This run uses the IHP SG13G2 PDK with a modified .lib file. The gates' delay, capacitance and power values were changed, so the results differ from those of the original IHP SG13G2. The other PDK files (.lef, .gds, wire RC) are unchanged.

<file path="src/rtl/avr_fetch_unit.sv">
// AVR instruction fetch: PC, ROM read issue, prefetch queue and two-word assembly.
// Define FETCH_STATS_EN to add the stat_issued / stat_stall / stat_flush counters.
module avr_fetch_unit #(
  parameter int                ADDR_W   = 14,
  parameter int                DEPTH    = 4,
  parameter logic [ADDR_W-1:0] RESET_PC = '0
) (
  input  logic              clock,
  input  logic              reset,
  output logic              rom_rd_en,
  output logic [ADDR_W-1:0] rom_addr,
  input  logic [15:0]       rom_data,
  input  logic              redirect_valid,
  input  logic [ADDR_W-1:0] redirect_pc,
  output logic              instr_valid,
  input  logic              instr_ready,
  output logic [15:0]       instr_word,
  output logic [15:0]       instr_ext,
  output logic              instr_is32,
  output logic [ADDR_W-1:0] instr_pc
`ifdef FETCH_STATS_EN
  ,
  output logic [31:0]       stat_issued,
  output logic [31:0]       stat_stall,
  output logic [15:0]       stat_flush
`endif
);

  localparam int PTR_W = $clog2(DEPTH);
  localparam int CNT_W = PTR_W + 1;

  function automatic logic is_two_word(input logic [15:0] w);
    return ((w & 16'hFC0F) == 16'h9000) || ((w & 16'hFE0C) == 16'h940C);
  endfunction

  logic [15:0]       word_q [DEPTH];
  logic [ADDR_W-1:0] pc_q   [DEPTH];

  logic [PTR_W-1:0]  head_q, head_d, tail_q, tail_d, head_nxt;
  logic [CNT_W-1:0]  count_q, count_d, pop_n;
  logic [CNT_W:0]    occupancy;
  logic [ADDR_W-1:0] fetch_pc_q, fetch_pc_d, inflight_pc_q;
  logic              inflight_q;
  logic              head_is32, have_any, push, xfer;

  assign head_nxt  = head_q + PTR_W'(1);
  assign head_is32 = is_two_word(word_q[head_q]);
  assign have_any  = (count_q != '0);
  // In-flight reads are reserved at issue so a returning word always has a slot.
  assign occupancy = (CNT_W+1)'(count_q) + (CNT_W+1)'(inflight_q);

  assign rom_rd_en = !reset && !redirect_valid && (occupancy < (CNT_W+1)'(DEPTH));
  assign rom_addr  = fetch_pc_q;

  assign instr_valid = !reset && !redirect_valid && have_any &&
                       (!head_is32 || (count_q >= CNT_W'(2)));
  assign instr_word  = have_any ? word_q[head_q] : 16'h0000;
  assign instr_pc    = have_any ? pc_q[head_q] : '0;
  assign instr_is32  = have_any && head_is32;
  assign instr_ext   = instr_is32 ? word_q[head_nxt] : 16'h0000;

  assign xfer = instr_valid && instr_ready;
  // A redirect discards whatever returns in the same cycle.
  assign push = inflight_q && !redirect_valid;

  always_comb begin
    pop_n      = '0;
    if (xfer) pop_n = instr_is32 ? CNT_W'(2) : CNT_W'(1);
    head_d     = head_q + PTR_W'(pop_n);
    tail_d     = tail_q + PTR_W'(push);
    count_d    = count_q + CNT_W'(push) - pop_n;
    fetch_pc_d = fetch_pc_q + ADDR_W'(rom_rd_en);
  end

  always_ff @(posedge clock) begin
    if (reset) begin
      head_q        <= '0;
      tail_q        <= '0;
      count_q       <= '0;
      fetch_pc_q    <= RESET_PC;
      inflight_q    <= 1'b0;
      inflight_pc_q <= '0;
    end else if (redirect_valid) begin
      head_q        <= '0;
      tail_q        <= '0;
      count_q       <= '0;
      fetch_pc_q    <= redirect_pc;
      inflight_q    <= 1'b0;
      inflight_pc_q <= '0;
    end else begin
      head_q        <= head_d;
      tail_q        <= tail_d;
      count_q       <= count_d;
      fetch_pc_q    <= fetch_pc_d;
      inflight_q    <= rom_rd_en;
      inflight_pc_q <= fetch_pc_q;
    end
  end

  always_ff @(posedge clock) begin
    if (push) begin
      word_q[tail_q] <= rom_data;
      pc_q[tail_q]   <= inflight_pc_q;
    end
  end

`ifdef FETCH_STATS_EN
  logic [31:0] issued_q, stall_q;
  logic [15:0] flush_q;

  always_ff @(posedge clock) begin
    if (reset) begin
      issued_q <= '0;
      stall_q  <= '0;
      flush_q  <= '0;
    end else begin
      issued_q <= issued_q + 32'(xfer);
      stall_q  <= stall_q + 32'(instr_valid && !instr_ready);
      flush_q  <= flush_q + 16'(redirect_valid);
    end
  end

  assign stat_issued = issued_q;
  assign stat_stall  = stall_q;
  assign stat_flush  = flush_q;
`else
  // Statistics counters are not built in this configuration.
`endif

endmodule

</file>
<file path="config.mk">
export PLATFORM = ihp-sg13g2
export DESIGN_NAME = avr_fetch_unit
export DESIGN_NICKNAME = d
export VERILOG_FILES = /design/src/rtl/avr_fetch_unit.sv
export SDC_FILE = /design/constraint.sdc
export NUM_CORES = 1
export LEC_CHECK = 0
export BUFFER_PORTS_ARGS = -buffer_cell sg13g2_buf_1
export CAP_MARGIN = 10
export CORE_MARGIN = 24
export CORE_UTILIZATION = 29
export DETAILED_ROUTE_END_ITERATION = 12
export LIB_FILES = /design/modified/sg13g2_stdcell_typ_1p20V_25C.lib
export PLACE_DENSITY_LB_ADDON = 0.3
export SYNTH_ARGS = -nofsm -noshare
export SYNTH_HDL_FRONTEND = slang
export SYNTH_SLANG_ARGS = --single-unit
export TNS_END_PERCENT = 5
</file>
<file path="constraint.sdc">
create_clock -name clock -period 1.8 [get_ports clock]
set_input_delay 0 -clock clock [delete_from_list [all_inputs] [get_ports clock]]
set_output_delay 0 -clock clock [all_outputs]
set_load 0.01 [all_outputs]
</file>
<file path="ihp-sg13g2_excerpts/config.mk">
# Some lines of ihp-sg13g2/config.mk
# A value set with ?= is a default, which the design's own settings replace.
export DONT_USE_CELLS += \
sg13g2_lgcp_1 \
sg13g2_sighold \
sg13g2_slgcp_1 \
sg13g2_dfrbp_2
export IO_PLACER_V ?= Metal2
export IO_PLACER_H ?= Metal3
export CORE_MARGIN ?= 17.5
export PLACE_DENSITY ?= 0.65
export MIN_ROUTING_LAYER    ?= Metal2
export MAX_ROUTING_LAYER    ?= Metal5
</file>
<file path="ihp-sg13g2_excerpts/tech.lef">
# Some lines of ihp-sg13g2/lef/sg13g2_tech.lef
LAYER Metal1
  TYPE ROUTING ;
  DIRECTION HORIZONTAL ;
  PITCH 0.42 ;
  WIDTH 0.16 ;
END Metal1
LAYER Metal2
  TYPE ROUTING ;
  DIRECTION VERTICAL ;
  PITCH 0.48 ;
  WIDTH 0.20 ;
END Metal2
LAYER Metal3
  TYPE ROUTING ;
  DIRECTION HORIZONTAL ;
  PITCH 0.42 ;
  WIDTH 0.20 ;
END Metal3
LAYER Metal4
  TYPE ROUTING ;
  DIRECTION VERTICAL ;
  PITCH 0.48 ;
  WIDTH 0.20 ;
END Metal4
LAYER Metal5
  TYPE ROUTING ;
  DIRECTION HORIZONTAL ;
  PITCH 0.42 ;
  WIDTH 0.20 ;
END Metal5
# Some lines of ihp-sg13g2/lef/sg13g2_stdcell.lef
SITE CoreSite
  CLASS CORE ;
  SIZE 0.48 BY 3.78 ;
END CoreSite
</file>
<file path="ihp-sg13g2_excerpts/setRC.tcl">
# Some lines of ihp-sg13g2/setRC.tcl
# Resistance in kohm and capacitance in pF, per um of wire. Final timing uses extracted values instead.
set_layer_rc -layer Metal2 -resistance 2.53519E-03 -capacitance 1.69121E-04
set_layer_rc -layer Metal3 -resistance 1.54329E-03 -capacitance 1.82832E-04
set_layer_rc -layer Metal4 -resistance 6.31424E-04 -capacitance 1.66454E-04
set_layer_rc -layer Metal5 -resistance 6.84051E-04 -capacitance 8.57431E-05
set_wire_rc -signal -resistance 2.07259E-03 -capacitance 1.73072E-04
set_wire_rc -clock -resistance 2.48603E-03 -capacitance 1.44812E-04
</file>
<file path="ihp-sg13g2_excerpts/modified/cells.lib">
/* Modified .lib (not the original IHP SG13G2 values) */
/* An excerpt, not the whole library; the values are the modified ones that the flow read. It holds,
   for a selection of cell families, the type with the most instances after synthesis (run 1). Some
   cells of the worst setup path after layout (run 1) are included. Delay tables are given for some
   arcs of that path, cut to the rows and columns near its slews and loads. Of an arc's conditions,
   only those that set its delay on the path are kept. The other tables are samples, cut to their
   first index points. Other cells, attributes and tables are omitted. */
/* /design/modified/sg13g2_stdcell_typ_1p20V_25C.lib (modified) */
library (sg13g2_stdcell_typ_1p20V_25C) {
  delay_model : table_lookup;
  capacitive_load_unit (1,pf);
  leakage_power_unit : "1pW";
  time_unit : "1ns";
  voltage_unit : "1V";
  input_threshold_pct_fall : 50;
  input_threshold_pct_rise : 50;
  nom_voltage : 1.2;
  output_threshold_pct_fall : 50;
  output_threshold_pct_rise : 50;
  slew_lower_threshold_pct_fall : 20;
  slew_lower_threshold_pct_rise : 20;
  slew_upper_threshold_pct_fall : 80;
  slew_upper_threshold_pct_rise : 80;
  power_lut_template (POWER_7x7ds1) {
    variable_1 : input_transition_time;
    variable_2 : total_output_net_capacitance;
  }
  lu_table_template (TIMING_DELAY_7x7ds1) {
    variable_1 : input_net_transition;
    variable_2 : total_output_net_capacitance;
  }
  power_lut_template (passive_POWER_7x1ds1) {
    variable_1 : input_transition_time;
  }
  cell (sg13g2_a21oi_1) {
    area : 9.072;
    cell_leakage_power : 72.1205;
    pin (Y) {
      direction : "output";
      function : "!((A1*A2)+B1)";
    }
    pin (A1) {
      direction : "input";
      capacitance : 0.00289336;
      rise_capacitance : 0.00286648;
      fall_capacitance : 0.00292024;
    }
    pin (A2) {
      direction : "input";
      capacitance : 0.00292751;
      rise_capacitance : 0.00297199;
      fall_capacitance : 0.00288303;
    }
    pin (B1) {
      direction : "input";
      capacitance : 0.00276316;
      rise_capacitance : 0.00283085;
      fall_capacitance : 0.00269548;
    }
  }
  cell (sg13g2_a22oi_1) {
    area : 10.8486;
    pin (Y) {
      direction : "output";
      function : "!((A1*A2)+(B1*B2))";
      timing () {
        related_pin : "B2";
        timing_sense : negative_unate;
        timing_type : combinational;
        when : "(A1 * !A2)";
        cell_fall (TIMING_DELAY_7x7ds1) {
          index_1 ("0.0966, 0.174");
          index_2 ("0.001, 0.0234");
          values ( \
            "0.0772069, 0.219841", \
            "0.0956907, 0.26642" \
          );
        }
      }
    }
    pin (A1) {
      direction : "input";
      capacitance : 0.00297947;
      rise_capacitance : 0.00295735;
      fall_capacitance : 0.00300158;
    }
    pin (A2) {
      direction : "input";
      capacitance : 0.00297186;
      rise_capacitance : 0.00302118;
      fall_capacitance : 0.00292256;
    }
    pin (B1) {
      direction : "input";
      capacitance : 0.00291636;
      rise_capacitance : 0.00304805;
      fall_capacitance : 0.00278467;
    }
    pin (B2) {
      direction : "input";
      capacitance : 0.00289477;
      rise_capacitance : 0.00295564;
      fall_capacitance : 0.00283392;
    }
  }
  cell (sg13g2_and2_1) {
    area : 9.072;
    cell_leakage_power : 112.84;
    pin (X) {
      direction : "output";
      function : "(A*B)";
      timing () {
        related_pin : "A";
        timing_sense : positive_unate;
        timing_type : combinational;
        cell_rise (TIMING_DELAY_7x7ds1) {
          index_1 ("0.0186, 0.0966, 0.174");
          index_2 ("0.001, 0.0234, 0.039");
          values ( \
            "0.0616567, 0.125626, 0.16627", \
            "0.0915931, 0.156468, 0.197041", \
            "0.111238, 0.176881, 0.217665" \
          );
        }
      }
    }
    pin (A) {
      direction : "input";
      capacitance : 0.00289852;
      rise_capacitance : 0.00290058;
      fall_capacitance : 0.00289644;
    }
    pin (B) {
      direction : "input";
      capacitance : 0.00289118;
      rise_capacitance : 0.00295203;
      fall_capacitance : 0.00283032;
    }
  }
  cell (sg13g2_buf_1) {
    area : 7.2576;
    cell_leakage_power : 118.039;
    pin (X) {
      direction : "output";
      function : "A";
    }
    pin (A) {
      direction : "input";
      capacitance : 0.00239919;
      rise_capacitance : 0.00243029;
      fall_capacitance : 0.00236809;
    }
  }
  cell (sg13g2_buf_2) {
    area : 9.072;
    pin (X) {
      direction : "output";
      function : "A";
      timing () {
        related_pin : "A";
        timing_sense : positive_unate;
        timing_type : combinational;
        cell_rise (TIMING_DELAY_7x7ds1) {
          index_1 ("0.0186, 0.0966");
          index_2 ("0.001, 0.0468");
          values ( \
            "0.0594324, 0.133774", \
            "0.0991189, 0.174606" \
          );
        }
      }
    }
    pin (A) {
      direction : "input";
      capacitance : 0.00277642;
      rise_capacitance : 0.00282278;
      fall_capacitance : 0.00273005;
    }
  }
  cell (sg13g2_dfrbpq_1) {
    area : 48.9888;
    cell_leakage_power : 444.149;
    pin (Q) {
      direction : "output";
      function : "IQ";
    }
    pin (CLK) {
      direction : "input";
      capacitance : 0.00288047;
      rise_capacitance : 0.00308812;
      fall_capacitance : 0.0026382;
      internal_power () {
        rise_power (passive_POWER_7x1ds1) {
          index_1 ("0.0186, 0.0966, 0.174");
          values ( \
            "0.00972118, 0.00938124, 0.00940447" \
          );
        }
      }
    }
    pin (D) {
      direction : "input";
      capacitance : 0.0014764;
      rise_capacitance : 0.00146591;
      fall_capacitance : 0.00148691;
    }
    pin (RESET_B) {
      direction : "input";
      capacitance : 0.00529013;
      rise_capacitance : 0.00530045;
      fall_capacitance : 0.00528152;
    }
    ff (IQ,IQN) {
      clear : "RESET_B'";
      clocked_on : "CLK";
      next_state : "D";
    }
  }
  cell (sg13g2_dfrbpq_2) {
    area : 50.8032;
    pin (Q) {
      direction : "output";
      function : "IQ";
      timing () {
        related_pin : "CLK";
        timing_sense : non_unate;
        timing_type : rising_edge;
        cell_rise (TIMING_DELAY_7x7ds1) {
          index_1 ("0.0186, 0.0966");
          index_2 ("0.001, 0.0468, 0.078");
          values ( \
            "0.28304, 0.404324, 0.477939", \
            "0.346497, 0.467767, 0.541326" \
          );
        }
      }
    }
    pin (CLK) {
      direction : "input";
      capacitance : 0.00289022;
      rise_capacitance : 0.00309823;
      fall_capacitance : 0.00264754;
    }
    pin (D) {
      direction : "input";
      capacitance : 0.00148021;
      rise_capacitance : 0.00146986;
      fall_capacitance : 0.00149057;
    }
    pin (RESET_B) {
      direction : "input";
      capacitance : 0.00533595;
      rise_capacitance : 0.00534672;
      fall_capacitance : 0.00532697;
    }
    ff (IQ,IQN) {
      clear : "RESET_B'";
      clocked_on : "CLK";
      next_state : "D";
    }
  }
  cell (sg13g2_inv_1) {
    area : 5.4432;
    cell_leakage_power : 39.062;
    pin (Y) {
      direction : "output";
      function : "!(A)";
      timing () {
        related_pin : "A";
        timing_sense : negative_unate;
        timing_type : combinational;
        cell_rise (TIMING_DELAY_7x7ds1) {
          index_1 ("0.0186, 0.0966, 0.174");
          index_2 ("0.001, 0.0234");
          values ( \
            "0.0271454, 0.112064", \
            "0.0525801, 0.16814", \
            "0.0652863, 0.21256" \
          );
        }
      }
    }
    pin (A) {
      direction : "input";
      capacitance : 0.00309685;
      rise_capacitance : 0.00315274;
      fall_capacitance : 0.00304097;
    }
  }
  cell (sg13g2_mux2_1) {
    area : 18.144;
    cell_leakage_power : 187.218;
    pin (X) {
      direction : "output";
      function : "(!S*A0)+(S*A1)";
      internal_power () {
        related_pin : "S";
        rise_power (POWER_7x7ds1) {
          index_1 ("0.0186, 0.0966");
          index_2 ("0.001, 0.0234, 0.039");
          values ( \
            "0.00508299, 0.00529613, 0.00531153", \
            "0.00503184, 0.00523417, 0.00526687" \
          );
        }
      }
    }
    pin (A0) {
      direction : "input";
      capacitance : 0.00228005;
      rise_capacitance : 0.00231487;
      fall_capacitance : 0.00224523;
    }
    pin (A1) {
      direction : "input";
      capacitance : 0.00236538;
      rise_capacitance : 0.00240006;
      fall_capacitance : 0.0023307;
    }
    pin (S) {
      direction : "input";
      capacitance : 0.00414125;
      rise_capacitance : 0.0041792;
      fall_capacitance : 0.0041033;
    }
  }
  cell (sg13g2_mux4_1) {
    area : 38.1024;
    pin (X) {
      direction : "output";
      function : "(A0*(!S0*!S1))+(A1*(S0*!S1))+(A2*(!S0*S1))+(A3*(S0*S1))";
      timing () {
        related_pin : "S0";
        timing_sense : negative_unate;
        timing_type : combinational;
        when : "(A2 * !A3 * S1)";
        cell_fall (TIMING_DELAY_7x7ds1) {
          index_1 ("0.0186, 0.0966");
          index_2 ("0.001, 0.0234");
          values ( \
            "0.183145, 0.259232", \
            "0.220362, 0.296317" \
          );
        }
      }
    }
    pin (A0) {
      direction : "input";
      capacitance : 0.00228157;
      rise_capacitance : 0.00231722;
      fall_capacitance : 0.00224591;
    }
    pin (A1) {
      direction : "input";
      capacitance : 0.00226299;
      rise_capacitance : 0.00229645;
      fall_capacitance : 0.00222953;
    }
    pin (A2) {
      direction : "input";
      capacitance : 0.00228046;
      rise_capacitance : 0.0023147;
      fall_capacitance : 0.00224623;
    }
    pin (A3) {
      direction : "input";
      capacitance : 0.0023311;
      rise_capacitance : 0.00236438;
      fall_capacitance : 0.00229782;
    }
    pin (S0) {
      direction : "input";
      capacitance : 0.006764;
      rise_capacitance : 0.00806114;
      fall_capacitance : 0.00546686;
    }
    pin (S1) {
      direction : "input";
      capacitance : 0.0041148;
      rise_capacitance : 0.00416011;
      fall_capacitance : 0.0040695;
    }
  }
  cell (sg13g2_nand2b_1) {
    area : 9.072;
    cell_leakage_power : 95.1773;
    pin (Y) {
      direction : "output";
      function : "!(!A_N*B)";
      timing () {
        related_pin : "A_N";
        timing_sense : positive_unate;
        timing_type : combinational;
        cell_fall (TIMING_DELAY_7x7ds1) {
          index_1 ("0.0966, 0.174, 0.3294");
          index_2 ("0.001, 0.0234");
          values ( \
            "0.132801, 0.268082", \
            "0.160776, 0.296472", \
            "0.199711, 0.336939" \
          );
        }
      }
    }
    pin (A_N) {
      direction : "input";
      capacitance : 0.00190585;
      rise_capacitance : 0.00193129;
      fall_capacitance : 0.00188042;
    }
    pin (B) {
      direction : "input";
      capacitance : 0.00257156;
      rise_capacitance : 0.00267215;
      fall_capacitance : 0.00247098;
    }
  }
  cell (sg13g2_nor2b_1) {
    area : 9.072;
    cell_leakage_power : 101.601;
    pin (Y) {
      direction : "output";
      function : "!(A+!B_N)";
      timing () {
        related_pin : "A";
        timing_sense : negative_unate;
        timing_type : combinational;
        cell_rise (TIMING_DELAY_7x7ds1) {
          index_1 ("0.0186, 0.0966, 0.174");
          index_2 ("0.001, 0.0234");
          values ( \
            "0.0332027, 0.158003", \
            "0.0547589, 0.191158", \
            "0.0663793, 0.222594" \
          );
        }
      }
      internal_power () {
        related_pin : "B_N";
        rise_power (POWER_7x7ds1) {
          index_1 ("0.0186, 0.0966, 0.174");
          index_2 ("0.001, 0.0234");
          values ( \
            "0.00318706, 0.00330924", \
            "0.00311429, 0.00327067", \
            "0.00308993, 0.00323356" \
          );
        }
      }
    }
    pin (A) {
      direction : "input";
      capacitance : 0.00263113;
      rise_capacitance : 0.00269764;
      fall_capacitance : 0.00256462;
    }
    pin (B_N) {
      direction : "input";
      capacitance : 0.00203934;
      rise_capacitance : 0.00206652;
      fall_capacitance : 0.00201217;
    }
  }
  cell (sg13g2_o21ai_1) {
    area : 9.072;
    cell_leakage_power : 135.505;
    pin (Y) {
      direction : "output";
      function : "!((A1+A2)*B1)";
      timing () {
        related_pin : "A1";
        timing_sense : negative_unate;
        timing_type : combinational;
        cell_rise (TIMING_DELAY_7x7ds1) {
          index_1 ("0.0186, 0.0966, 0.174");
          index_2 ("0.001, 0.0234");
          values ( \
            "0.0688467, 0.230336", \
            "0.0982087, 0.263713", \
            "0.117301, 0.292278" \
          );
        }
      }
    }
    pin (A1) {
      direction : "input";
      capacitance : 0.00333783;
      rise_capacitance : 0.00342954;
      fall_capacitance : 0.00324613;
    }
    pin (A2) {
      direction : "input";
      capacitance : 0.00330719;
      rise_capacitance : 0.00349226;
      fall_capacitance : 0.00312212;
    }
    pin (B1) {
      direction : "input";
      capacitance : 0.00317753;
      rise_capacitance : 0.00326662;
      fall_capacitance : 0.00308844;
    }
  }
  cell (sg13g2_or2_1) {
    area : 9.072;
    cell_leakage_power : 91.916;
    pin (X) {
      direction : "output";
      function : "(A+B)";
    }
    pin (A) {
      direction : "input";
      capacitance : 0.00264156;
      rise_capacitance : 0.00263145;
      fall_capacitance : 0.00265166;
    }
    pin (B) {
      direction : "input";
      capacitance : 0.00245792;
      rise_capacitance : 0.00251339;
      fall_capacitance : 0.00240244;
    }
  }
  cell (sg13g2_or4_1) {
    area : 14.5152;
    pin (X) {
      direction : "output";
      function : "(A+B+C+D)";
      timing () {
        related_pin : "D";
        timing_sense : positive_unate;
        timing_type : combinational;
        cell_fall (TIMING_DELAY_7x7ds1) {
          index_1 ("0.0186, 0.0966");
          index_2 ("0.001, 0.0234");
          values ( \
            "0.222333, 0.359354", \
            "0.26319, 0.40077" \
          );
        }
      }
    }
    pin (A) {
      direction : "input";
      capacitance : 0.002769;
      rise_capacitance : 0.00278309;
      fall_capacitance : 0.00275491;
    }
    pin (B) {
      direction : "input";
      capacitance : 0.00267195;
      rise_capacitance : 0.00270951;
      fall_capacitance : 0.0026344;
    }
    pin (C) {
      direction : "input";
      capacitance : 0.0026369;
      rise_capacitance : 0.00269145;
      fall_capacitance : 0.00258236;
    }
    pin (D) {
      direction : "input";
      capacitance : 0.00254905;
      rise_capacitance : 0.00266063;
      fall_capacitance : 0.00243747;
    }
  }
  cell (sg13g2_tiehi) {
    area : 7.2576;
    cell_leakage_power : 40.6463;
    pin (L_HI) {
      direction : "output";
      function : "1";
    }
  }
  cell (sg13g2_xor2_1) {
    area : 14.5152;
    cell_leakage_power : 99.8012;
    pin (X) {
      direction : "output";
      function : "(A^B)";
      timing () {
        related_pin : "A";
        timing_sense : non_unate;
        timing_type : combinational;
        cell_rise (TIMING_DELAY_7x7ds1) {
          index_1 ("0.0186, 0.0966, 0.174");
          index_2 ("0.001, 0.0234, 0.039");
          values ( \
            "0.0745823, 0.242147, 0.356912", \
            "0.110921, 0.284184, 0.399322", \
            "0.13316, 0.31957, 0.435672" \
          );
        }
      }
    }
    pin (A) {
      direction : "input";
      capacitance : 0.00459622;
      rise_capacitance : 0.00465092;
      fall_capacitance : 0.0045415;
    }
    pin (B) {
      direction : "input";
      capacitance : 0.00410849;
      rise_capacitance : 0.00417342;
      fall_capacitance : 0.00404356;
    }
  }
}
</file>
Results with the modified .lib:
## After elaboration in Yosys (flattened, before gate mapping)

Memories as Yosys holds them, arrays and structs flattened. A register that Yosys moved wholly into a read port is not among the register bits.
Cells that the tools add are included.

- Register bits: 36
- Bits in latches: 0
- Bits in writable memories: 120
- Memory bits (read-only): 0
- Input port bits: 34
- Logic and storage cells: 43
- Memories: 2

Memories:

| memory | words | bits a word | rd ports | clocked after memory_dff | write ports | line | source |
|---|---|---|---|---|---|---|---|
| word_q | 4 | 16 | 2 | 1 | 1 | 36 | `logic [15:0] word_q [DEPTH];` |
| pc_q | 4 | 14 | 1 | 1 | 1 | 37 | `logic [ADDR_W-1:0] pc_q [DEPTH];` |

- $add $sub $neg: 7
- Multiply operators: 0
- Divide/modulo/power cells: 0
- Magnitude comparators: 2
- Eq/ne operators: 2
- Shifts and indexed selects: 0
- Muxes and demuxes: 10
- Bitwise gates (word level): 0
- Reduce and logical (&&, ||, !) cells: 14

Operator list:

| cell | count |
|---|---|
| two-way mux 16 bit | 2 |
| two-way mux 14 bit | 2 |
| adder 14 x 1 -> 14 bit | 1 |
| == test 10 bit (second input constant) | 1 |
| == test 9 bit (second input constant) | 1 |
| two-way mux 2 bit | 4 |
| logical AND 1 bit | 7 |
| adder 3 x 1 -> 4 bit | 1 |
| less-than comparator 4 x 3 -> 1 bit (second input constant) | 1 |
| adder 3 x 1 -> 3 bit | 1 |
| greater-or-equal comparator 3 x 2 -> 1 bit (second input constant) | 1 |
| zero test 1 bit | 3 |
| nonzero test 3 bit | 1 |
| subtractor 3 bit | 1 |
| adder 2 x 1 -> 2 bit | 1 |
| adder 2 x 1 -> 2 bit (second input constant) | 1 |
| adder 2 bit | 1 |
| logical OR 1 bit | 2 |
| two-way mux 1 bit | 2 |
| OR reduction 2 bit | 1 |

## Depth between registers and ports, before layout

Gate-level depths: netlist (run 1).

- Word-level depth: 9
- Depth in mapped cells: 10
- Mapped depth without buffers: 6

## Worst setup path before layout (run 1)

No wires, ideal clock.

- Path kind: register to register
- Start: register, netlist name head_q[0]
- End: register count_q[1]
- Setup time: 0.214 ns
- Data arrival time: 1.507 ns
- Required time: 1.586 ns
- Slack: 0.079 ns
- Stages on the path, launching flop included: 10
- Path buffers: 3
- Clock period less this slack: 1.721 ns
- Path through: dfrbpq_1 buf_8 buf_8 mux4_1 nor2_1 a22oi_1 or4_1 buf_2 mux2_1 a21oi_1

RTL lines:

| item | line | source |
|---|---|---|
| to (signal assigned) | 93 | `count_q <= count_d;` |
| to (decl) | 40 | `logic [CNT_W-1:0] count_q, count_d, pop_n;` |

## Worst setup path after layout (run 1)

- Start: register head_q[0]
- End: output port instr_ext[14]

- Cells in the longest elaborated chain, start to end: 3

Ends and longest elaborated chain:

| item | line | source |
|---|---|---|
| from (decl) | 39 | `logic [PTR_W-1:0] head_q, head_d, tail_q, tail_d, head_nxt;` |
| from (signal assigned) | 77 | `head_q <= '0;` |
| from (signal assigned) | 84 | `head_q <= '0;` |
| from (signal assigned) | 91 | `head_q <= head_d;` |
| adder 2 x 1 -> 2 bit | 46 | `assign head_nxt = head_q + PTR_W'(1);` |
| memory (4 x 16 bit) | - |  |
| two-way mux 16 bit | 60 | `assign instr_ext = instr_is32 ? word_q[head_nxt] : 16'h0000;` |
| to (decl) | 18 | `output logic [15:0] instr_ext,` |

Every way passes these cells.

## The excerpt's cells in the synthesized netlist (run 1)

Cells by type:

| cell | count | total area (um^2) |
|---|---|---|
| dfrbpq_1 | 156 | 7642.3 |
| mux2_1 | 123 | 2231.7 |
| mux4_1 | 44 | 1676.5 |
| nor2b_1 | 39 | 353.8 |
| buf_1 | 35 | 254.0 |
| and2_1 | 22 | 199.6 |
| nand2b_1 | 20 | 181.4 |
| o21ai_1 | 16 | 145.2 |
| a21oi_1 | 11 | 99.8 |
| xor2_1 | 10 | 145.2 |
| inv_1 | 7 | 38.1 |
| buf_2 | 3 | 27.2 |
| or2_1 | 3 | 27.2 |
| or4_1 | 2 | 29.0 |
| a22oi_1 | 2 | 21.7 |
| tiehi | 1 | 7.3 |
| other types (14) | 101 | 990.7 |
| all cells | 595 | 14070.6 |

## Cell delays on the worst setup path of the routed design (run 1)

Loads are pin plus wire capacitance. Wire resistance can move a delay away from a plain table lookup.

- Path kind: register to output
- Clock arrival at the launching flip-flop: 0.3959 ns

Arc by arc:

| cell | pins | edges | input wire delay (ns) | input slew (ns) | load capacitance (pF) | arc delay (ns) |
|---|---|---|---|---|---|---|
| dfrbpq_2 | CLK->Q | rise->rise | 0.0000 | 0.0282 | 0.0129 | 0.3223 |
| buf_8 | A->X | rise->rise | 0.0001 | 0.0672 | 0.0505 | 0.1044 |
| buf_2 | A->X | rise->rise | 0.0014 | 0.0412 | 0.0115 | 0.0880 |
| mux4_1 | S0->X | rise->fall | 0.0002 | 0.0370 | 0.0178 | 0.2487 |
| nor3_1 | B->Y | fall->rise | 0.0002 | 0.0803 | 0.0049 | 0.1190 |
| a22oi_1 | B2->Y | rise->fall | 0.0000 | 0.0979 | 0.0042 | 0.0978 |
| or4_1 | D->X | fall->fall | 0.0000 | 0.0825 | 0.0128 | 0.3280 |
| nand2b_1 | A_N->Y | fall->fall | 0.0002 | 0.1151 | 0.0077 | 0.1802 |
| buf_4 | A->X | fall->fall | 0.0001 | 0.0932 | 0.0296 | 0.1251 |
| buf_8 | A->X | fall->fall | 0.0009 | 0.0403 | 0.0342 | 0.0902 |
| nor2b_1 | A->Y | fall->rise | 0.0004 | 0.0298 | 0.0040 | 0.0531 |
| buf_2 | A->X | rise->rise | 0.0000 | 0.0488 | 0.0162 | 0.0996 |

- Data arrival time: 2.2560 ns
- Required time: 1.8000 ns
- Slack: -0.4560 ns

Results with the modified .lib:
==> results of run 1 <==
==> metrics by stage <==
stage                     hold slack [ps]  power [mW]  utilization
after floorplan                       153        4.65            -
after detailed placement              245        4.82        0.346
after CTS                            38.7        8.51        0.393
after global routing                 63.8        8.75        0.395
final                                70.3        8.46        0.395
after global placement                242        4.82        0.346
==> report_power, final <==
group	total [mW]	internal, mW	switching [mW]
Sequential	4.39	4.32	0.0740
Combinational	0.447	0.234	0.214
Clock	3.62	2.40	1.22
Total	8.46	6.95	1.50
==> final timing paths <==
check / from / to / slack, ps
max reg2reg: head_q[0]$_SDFF_PP0_ / head_q[1]$_SDFF_PP0_ / -180
min reg2reg: pc_q[0][13]$_DFFE_PP_ / pc_q[0][13]$_DFFE_PP_ / 460
max: head_q[0]$_SDFF_PP0_ / instr_ext[14] / -460
min: instr_ready / count_q[0]$_SDFF_PP0_ / 70
==> state kept, by name, indices dropped and copies added, names as in the netlist <==
register / count
count_q: 3
head_q: 2
inflight_pc_q: 14
inflight_q: 1
pc_q: 56
rom_addr: 14
tail_q: 2
word_q: 64
==> routing by layer <==
metal / up-vias / global-route usage / part of all wire
Metal3: 25 / 0.0906 / 0.49
Metal1: 2945 / - / -
Metal2: 2330 / 0.116 / 0.51
Metal4: 0 / 0.000297 / 0.0054
Metal5: - / 0 / 0
==> kinds of logic (layout without fill, tap and decap cells) <==
group / count (synthesis) / count (layout) / synth area share
simple gates: 169 / 169 / 0.106
mux: 167 / 167 / 0.278
flops: 156 / 156 / 0.543
buf+inv: 54 / 308 / 0.0339
compound gates: 31 / 31 / 0.0208
xor+xnor: 17 / 17 / 0.0175
other cells: 1 / 156 / 0.000516
==> cell usage in the layout, fill, tap and decap left out, drive strengths merged <==
master / instances
tiehi: 156
or3: 1
a21o: 2
nor4: 4
a21oi: 11
xor2: 10
o21ai: 16
or4: 2
and2: 22
nor2: 33
dlygate4sd3: 34
mux4: 44
mux2: 123
nand4: 2
buf: 263
nand3: 11
and3: 2
or2: 3
inv: 11
nor2b: 39
nand3b: 2
nand2b: 20
dfrbpq: 156
a22oi: 2
xnor2: 7
nor3: 13
nand2: 15
==> worst register-to-register path, stage delays in order, from the launching register on <==
cell and delay [ps]:
dfrbpq_2 320, buf_8 100, buf_2 90, mux4_1 250
nor3_1 120, a22oi_1 100, or4_1 330, buf_2 140
buf_8 100, buf_8 80, nand2_2 40, nand3_1 100
==> what timing repair did <==
action,in CTS,in global routing
setup buffers,2,7
setup endpoints to repair,47,59
cloned,0,0
resized for setup,34,16
pin swaps,2,2
hold endpoints to repair,78,0
hold buffers,34,0
==> final cells by class <==
class / count / area (um2)
clock buffer: 49 / 1500
timing repair buffer: 248 / 2380
multi-input combinational: 384 / 6010
inverter: 7 / 39.9
tie: 156 / 1130
fill: 2887 / 28600
sequential: 156 / 7650
clock inverter: 4 / 21.8
==> qor.csv, run 1 <==
stage,metric,value,unit
status,status,"complete, but fails checks",
status,failing checks,"max-fanout violations, negative setup slack",
worst_setup_path,Stages on worst setup path,11,
sta,Worst-Margin Slew,374,ps
worst_setup_path,Critical Path End Type,output pin,
synthesis,"count leader, synth",dfrbpq_1,
synthesis,synth cell count leaders,"dfrbpq_1, mux2_1, mux4_1",
synthesis,top_reg_cell synth,dfrbpq_1,
layout,fin area,18700,um2
global_routing,gr ovfl total,0,
worst_setup_path,"CP delay by family, top",simple AND/OR/NAND/NOR gates,
clock_network,# clock sinks,156,
floorplanning,Std-Cell Core Area,47400,um2
clock_network,clk buf depth,3,
drt,DR DRC count,0,
flow_run,max_cap viols,0,
global_routing,antenna violations before repair,0,
drt,Routed Antenna Nets,0,
clock_network,CTS Root Cell,buf_8,
placement,GPL Wtd Cong,0.523,
sta,TNS Setup,-8500,ps
placement,Place WS,-142,ps
worst_setup_path,crit path kind,register to output pin,
floorplanning,die width,268,um
placement,port bufs,96,
placement,dpl hpwl,21400,um
clock_network,"CTS clk-pin slew, worst paths",30,ps
sta,Final setup viols,23,
drt,DRT iter0 DRCs,193,
synthesis,Synth area leader,dfrbpq_1,
synthesis,Synth Register Bits,156,
synthesis,sequential share of the synthesized area,0.543,
synthesis,synthesized area,14100,um2
sta,Tmin final,2260,ps
placement,placed cells,908,
synthesis,Synth cell types,30,
floorplanning,Rows,57,
worst_setup_path,Slowest cell on crit path,or4_1,
floorplanning,die area,72000,um2
drt,routed vias,5300,
synthesis,Synth area leaders,"dfrbpq_1, mux2_1, mux4_1",
synthesis,Mapped Avg Cell Area,23.6,um2
worst_hold_path,Hold Crit Class,input port to register,
drt,Metal4 WL,149,um
synthesis,post-synth top area share,0.543,
drt,total wire length,27700,um
floorplanning,tap cell count,0,
clock_network,CTS H-tree lvls,5,
layout,Layout Area Growth over Synthesis,33.1,%
power,VDD IR max,5.65,mV
drt,TritonRoute pass-1 iters,4,
sta,Max Freq,443,MHz
sta,RSZ-0062 raised after global routing,true,
layout,fin nets,1036,
global_routing,GRT Total Usage,0.0511,
worst_setup_path,crit path cell chain,"buf_8, buf_2, mux4_1, nor3_1, a22oi_1, or4_1, nand2b_1, buf_4, buf_8, nor2b_1, buf_2",
worst_setup_path,Required @ worst endpoint,1800,ps
worst_hold_path,hold path depth,4,
sta,clock skew,5.84,ps
power,LEAKAGE,1390,nW
worst_setup_path,CP peak stage delay,330,ps
floorplanning,Die Y,268,um
clock_network,CTS tree,built,
floorplanning,Ports,97,
floorplanning,initial core utilization,0.297,
layout,share of layout cells above drive strength 1,0.112,
sta,max-fanout violation count,1,
sta,period utilisation layout,1.25,
global_routing,largest net degree at the start of global routing,17,
clock_network,"Clk Latency, worst-skew pair",400,ps
drt,Via-to-Cell Ratio,5.28,
placement,DP Area,16400,um2
sta,Final Max Tran Viols,0,
sta,Slew headroom,0.851,
worst_setup_path,R2R depth,11,
synthesis,Synth Warn #,1,
global_routing,vias in the first global route,6074,
global_routing,first-pass GRT wire length,42400,um
power,power density over the cells,452,nW/um2
synthesis,Mapped Cells,595,
worst_setup_path,crit start category,register,
sta,setup ws final,-456,ps
layout,Final Non-Filler Cells,1004,
clock_network,Num CTS Buffers,49,
worst_setup_path,Bufs and invs on worst path,5,
worst_setup_path,worst-path fanout max,8,
drt,routed length on Metal3,13500,um
layout,antenna fix cells,0,
drt,Routed Metal2 length,14100,um
worst_setup_path,WP data arrival,2260,ps
drt,DR WL/cell,27.6,um
sta,"Hold Vio Cnt, Final",0,
No activity file was read; power rests on OpenSTA's default activity.
==> run 2, diff against run 1 <==
==> constraint.sdc (replaced) <==
create_clock -name clock -period 1.8 [get_ports clock]
set_input_delay 0.45 -clock clock [delete_from_list [all_inputs] [get_ports clock]]
set_output_delay 0.45 -clock clock [all_outputs]
set_load 0.01 [all_outputs]
Results with the modified .lib:
==> run 2 against run 1 <==
The flow still finishes with violations (max-fanout violations, negative setup slack). Combinational power is 5.4% higher. Register-to-register slack got worse by 240 ps. Worst setup slack worse by 510 ps. Die area stayed put. Clock skew rose by 1.6 ps. Global-route usage increased by 0.080 points. Hold slack improved by 210 ps. Clock power hardly changed. Count of clock-buffer cells in the layout stayed put. Maximum frequency fell by 18%. Cell count up 1.5%. Cell area hardly changed. Critical endpoint is now instr_ext[12]. Largest cell class unchanged. Highest routed layer unchanged.
==> qor.csv, run 2 (synthesized netlist as in run 1, its figures left out) <==
stage,metric,value,unit
clock_network,CTS tree,built,
sta,clock skew,7.42,ps
sta,period utilisation layout,1.54,
clock_network,Num CTS Buffers,49,
worst_setup_path,crit path cell chain,"buf_2, buf_8, buf_8, mux4_1, nand2b_1, or4_1, nand2b_2, buf_8, buf_8, nor2_2, buf_2",
layout,most frequent cells in the layout,"buf_1, tiehi, dfrbpq_1",
drt,total wire length,27700,um
layout,Reg with most FFs,word_q,
drt,DR DRC count,0,
global_routing,largest net degree at the start of global routing,17,
worst_setup_path,CP peak stage delay,390,ps
layout,Layout Utilization,0.395,
layout,share of layout cells above drive strength 1,0.139,
sta,Final Max Tran Viols,0,
sta,Final setup viols,53,
drt,Via-to-Cell Ratio,5.25,
status,status,"complete, but fails checks",
clock_network,CTS H-tree lvls,5,
worst_setup_path,worst-path fanout max,6,
sta,RSZ-0062 raised after global routing,true,
layout,fin area,18700,um2
placement,GPL Wtd Cong,0.524,
floorplanning,Rows,57,
sta,Max Freq,362,MHz
layout,fill count,2883,
sta,Slew headroom,0.876,
placement,port bufs,96,
power,LEAKAGE,1380,nW
placement,dpl hpwl,21200,um
layout,flip-flop and latch area,7650,um2
drt,Metal4 WL,128,um
worst_setup_path,WP data arrival,2310,ps
drt,routed vias,5348,
power,Power Total,8.48,mW
layout,fin nets,1051,
worst_setup_path,Slowest cell on crit path,or4_1,
clock_network,# clock sinks,156,
layout,top flop regs,"word_q: 64 flops, pc_q: 56 flops",
drt,routed length on Metal3,13600,um
clock_network,clk buf depth,3,
worst_hold_path,Hold Crit Class,input port to register,
drt,Top Layer Used,Metal4,
clock_network,"Clk Latency, worst-skew pair",410,ps
worst_setup_path,Critical Path End Type,output pin,
layout,flip-flop count of the largest register after layout,64,
power,power density over the cells,453,nW/um2
drt,Routed Antenna Nets,0,
layout,Layout Area Growth over Synthesis,33.1,%
status,failing checks,"max-fanout violations, negative setup slack",
global_routing,antenna violations before repair,0,
sta,Worst-Margin Slew,310,ps
global_routing,first-pass GRT wire length,42600,um
worst_setup_path,Required @ worst endpoint,1350,ps
drt,Routed Metal2 length,14000,um
power,VDD IR max,5.05,mV
sta,"Hold Vio Cnt, Final",0,
sta,setup ws final,-964,ps
floorplanning,Die Y,268,um
sta,Tmin final,2760,ps
worst_setup_path,crit start category,register,
placement,Place WS,-729,ps
global_routing,GRT Total Usage,0.0519,
sta,max-fanout violation count,1,
flow_run,max_cap viols,0,
clock_network,CTS Root Cell,buf_8,
floorplanning,die area,72000,um2
layout,multi-input logic area,6030,um2
layout,"commonest non-fill, non-tap cell in the layout",buf_1,
drt,DRT iter0 DRCs,179,
sta,Fin Hold WS,285,ps
worst_setup_path,crit path kind,register to output pin,
floorplanning,Ports,97,
global_routing,vias in the first global route,6011,
drt,DR WL/cell,27.2,um
clock_network,"CTS clk-pin slew, worst paths",30,ps
worst_setup_path,CP most frequent cell,buf_8,
floorplanning,Std-Cell Core Area,47400,um2
floorplanning,die width,268,um
placement,DP Area,16700,um2
layout,antenna fix cells,0,
floorplanning,tap cell count,0,
floorplanning,initial core utilization,0.297,
drt,TritonRoute pass-1 iters,4,
global_routing,gr ovfl total,0,
-- run 2: cell types whose count changed in the layout (fill, tap and decap cells not counted), moves of 6 or more --
cell           change
buf_1             +25
buf_2              +6
buf_4             +13
buf_8              +6
dlygate4sd3_1     -34
nor2b_1            -6
nor2b_2            +6
-- run 2: where the power goes --
part / internal (mW) / switching, mW
combinational: 0.235 / 0.236
clock: 2.40 / 1.22
sequential: 4.32 / 0.0642
total: 6.96 / 1.52
-- run 2: area by class of cell --
cell class,instances,share of cell area
clock buffers,49,0.0803
clock inverters,4,0.00116
inverters,7,0.00203
multi-input cells,384,0.322
flip-flops and latches,156,0.408
tie cells,156,0.0605
repair buffers,263,0.125
-- run 2: final timing paths --
| check | startpoint | endpoint | slack [ps] | depth (start not counted) |
|---|---|---|---|---|
| setup / recovery | head_q[0]$_SDFF_PP0_ | instr_ext[12] | -960 | 11 |
| hold / removal | redirect_pc[1] | rom_addr[1]$_SDFF_PP0_ | 290 | 3 |
| setup reg to reg | head_q[0]$_SDFF_PP0_ | count_q[1]$_SDFF_PP0_ | -420 | 11 |
| hold reg to reg | pc_q[0][13]$_DFFE_PP_ | pc_q[0][13]$_DFFE_PP_ | 450 | 1 |
-- run 2: timing repair --
action                                  4_1_cts  5_1_grt
setup buffers                                21        6
resized for setup                            48       17
hold buffers                                  0        0
pin swaps                                     3        2
endpoints found under the setup margin       54       55
-- run 2: worst max-delay path: cells and delay by family (launching register included) --
| kind | cells | cell delay (ps) |
|---|---|---|
| AND/OR/NAND/NOR | 4 | 750 |
| buffers and inverters | 6 | 580 |
| flip-flops | 1 | 340 |
| multiplexers | 1 | 230 |
-- run 2: per-layer routing --
metal	vias to the layer above	track usage
Metal1	2978	-
Metal2	2345	0.116
Metal3	25	0.0934
Metal4	0	0
Metal5	-	0
-- run 2: stage by stage --
| stage | setup TNS, ps | std cells |
|---|---|---|
| CTS | -29280 | 1016 |
| global placement | -15530 | 942 |
| floorplan | -3330 | 750 |
| finish | -28190 | 1019 |
| detailed placement | -18110 | 942 |
| global route | -36320 | 1019 |
==> run 3, diff against run 2 <==
Settings changed: CORE_UTILIZATION 29 to 43, SETUP_SLACK_MARGIN set to 0.05.
Clock period 1.8 ns to 3.3 ns, I/O delays scaled along.
Results with the modified .lib:
==> run 3 against run 2 <==
Core utilization is 15 points higher. Combinational power shrank 60%. Routed wire length is 11% lower. Hold slack improved by 170 ps. Critical endpoint is now instr_ext[9]. Critical path depth down 2. The flow finishes with violations (max-fanout violations). First-iteration DRC count is 4.5% higher. Worst setup slack gained 1100 ps. Highest routed layer unchanged. Die area shrank 27%. Sequential share of layout area increased by 3.0 points. Cell count decreased by 11%.
==> qor.csv, run 3 (synthesized netlist as in run 1, its figures left out) <==
stage,metric,value,unit
floorplanning,die area,52400,um2
floorplanning,initial core utilization,0.439,
power,power density over the cells,261,nW/um2
worst_setup_path,Required @ worst endpoint,2470,ps
layout,top flop regs,"word_q: 64 flops, pc_q: 56 flops",
power,Switching Share,0.174,
worst_setup_path,crit start category,register,
clock_network,CTS tree,built,
worst_hold_path,HP Start,pc_q[2][6]$_DFFE_PP_,
clock_network,Num CTS Buffers,49,
layout,flip-flop count of the largest register after layout,64,
global_routing,gr ovfl total,0,
worst_hold_path,Hold Crit Class,register to register,
floorplanning,Std-Cell Core Area,32100,um2
drt,Routed Metal2 length,12800,um
power,internal power,3.76,mW
worst_setup_path,WP data arrival,2300,ps
drt,routed vias,4988,
power,combinational share of power,0.042,
layout,multi-input logic area,5950,um2
worst_setup_path,r2r endpoint,head_q[1]$_SDFF_PP0_,
drt,TritonRoute pass-1 iters,4,
floorplanning,tap cell count,0,
worst_setup_path,worst setup path startpoint,head_q[0]$_SDFF_PP0_,
power,power share of the clock group,0.431,
global_routing,antenna violations before repair,0,
sta,RSZ-0062 raised after global routing,true,
worst_setup_path,CP Capture Point,instr_ext[9],
layout,most frequent cells in the layout,"tiehi, dfrbpq_1, buf_1",
drt,routed length on Metal3,11600,um
layout,"commonest non-fill, non-tap cell in the layout",tiehi,
worst_setup_path,worst-path fanout max,8,
global_routing,vias in the first global route,5546,
sta,TNS Setup,0,ps
sta,max-fanout violation count,1,
drt,Top Layer Used,Metal4,
sta,Tmin final,3130,ps
clock_network,# clock sinks,156,
drt,Via-to-Cell Ratio,5.47,
global_routing,largest net degree at the start of global routing,17,
worst_setup_path,R2R depth,9,
layout,share of layout cells above drive strength 1,0.0658,
sta,"Hold Vio Cnt, Final",0,
sta,period utilisation layout,0.947,
placement,port bufs,96,
clock_network,"Hold-fix buffers, CTS",0,
layout,fin nets,944,
drt,Metal4 WL,96,um
sta,Final setup viols,0,
placement,dpl hpwl,18900,um
status,status,"complete, but fails checks",
flow_run,max_cap viols,0,
layout,fill count,1724,
sta,Max Freq,320,MHz
sta,Final Max Tran Viols,0,
layout,Reg with most FFs,word_q,
sta,Worst-Margin Slew,684,ps
global_routing,GRT Total Usage,0.0636,
clock_network,"Clk Latency, worst-skew pair",410,ps
clock_network,CTS Root Cell,buf_8,
power,Power Total,4.55,mW
floorplanning,Ports,97,
drt,DR DRC count,0,
sta,Slew headroom,0.727,
drt,total wire length,24600,um
worst_setup_path,crit path kind,register to output pin,
layout,Layout Utilization,0.544,
power,LEAKAGE,747,nW
worst_setup_path,worst reg-to-reg setup slack,1040,ps
power,VDD IR max,1.98,mV
layout,flip-flop and latch area,7650,um2
power,Net Sw Power,0.793,mW
drt,DRT iter0 DRCs,187,
clock_network,"CTS clk-pin slew, worst paths",30,ps
layout,Layout Area Growth over Synthesis,24.0,%
floorplanning,Rows,47,
clock_network,CTS H-tree lvls,5,
status,failing checks,max-fanout violations,
clock_network,clk buf depth,3,
layout,antenna fix cells,0,
layout,fin area,17400,um2
floorplanning,die width,229,um
worst_setup_path,Critical Path End Type,output pin,
sta,clock skew,12.1,ps
placement,DP Area,15900,um2
power,Reg power frac,0.527,
floorplanning,Die Y,229,um
global_routing,first-pass GRT wire length,38300,um
worst_setup_path,worst reg2reg startpoint,head_q[0]$_SDFF_PP0_,
drt,DR WL/cell,26.9,um
placement,GPL Wtd Cong,0.512,
drt,Routed Antenna Nets,0,
sta,Fin Hold WS,453,ps
-- run 3: changes by cell type in the layout (fill, tap and decap cells not counted), moves of 12 or more --
cell,delta
nor2b_1,+15
buf_2,-34
nor2b_2,-15
buf_1,-46
buf_8,-14
buf_4,-12
-- run 3: timing repair --
item	CTS	global route
setup buffers	2	0
gates cloned	0	0
setup endpoints to repair	18	17
resized for setup	4	7
-- run 3: layer usage --
layer,global-route usage,vias to the layer above
Metal1,-,2760
Metal3,0.110,32
Metal5,0,-
Metal2,0.147,2196
Metal4,0,0
-- run 3: through the flow --
step / cells / worst slack, ps
2_1_floorplan: 750 / 882
3_3_place_gp: 857 / 411
3_5_place_dp: 857 / 250
4_1_cts: 912 / 124
5_1_grt: 912 / 38.8
6_report: 912 / 174
-- run 3: worst min-delay path by stage --
stage	to	slack, ps	cells after the start
6_report	pc_q[2][6]$_DFFE_PP_	450	1
3_3_place_gp	pc_q[0][1]$_DFFE_PP_	440	1
5_1_grt	pc_q[2][9]$_DFFE_PP_	460	1
3_5_place_dp	pc_q[0][5]$_DFFE_PP_	440	1
2_1_floorplan	pc_q[2][0]$_DFFE_PP_	430	1
4_1_cts	pc_q[0][5]$_DFFE_PP_	460	1
-- run 3: worst max-delay path: stages (launching register included) --
cell and delay, ps:
dfrbpq_2 360, buf_1 140, mux4_1 280, nor3_1 110
a22oi_1 100, or4_1 380, nand2b_2 210, buf_2 160
nor2b_1 60, buf_1 110
-- run 3: power groups by stage --
stage	Clock (mW)	Combinational (mW)	Sequential (mW)
2_1_floorplan	0	0.137	2.40
6_report	1.96	0.189	2.40
4_1_cts	1.99	0.188	2.40
3_5_place_dp	0	0.186	2.42
5_1_grt	2.08	0.212	2.41
3_3_place_gp	0	0.184	2.42
-- run 3: layout make-up --
cell class	count	area share
tie cells	156	0.0649
repair buffers	156	0.0662
clock buffers	49	0.0862
flip-flops and latches	156	0.438
inverters	7	0.00218
multi-input cells	384	0.341
clock inverters	4	0.00125
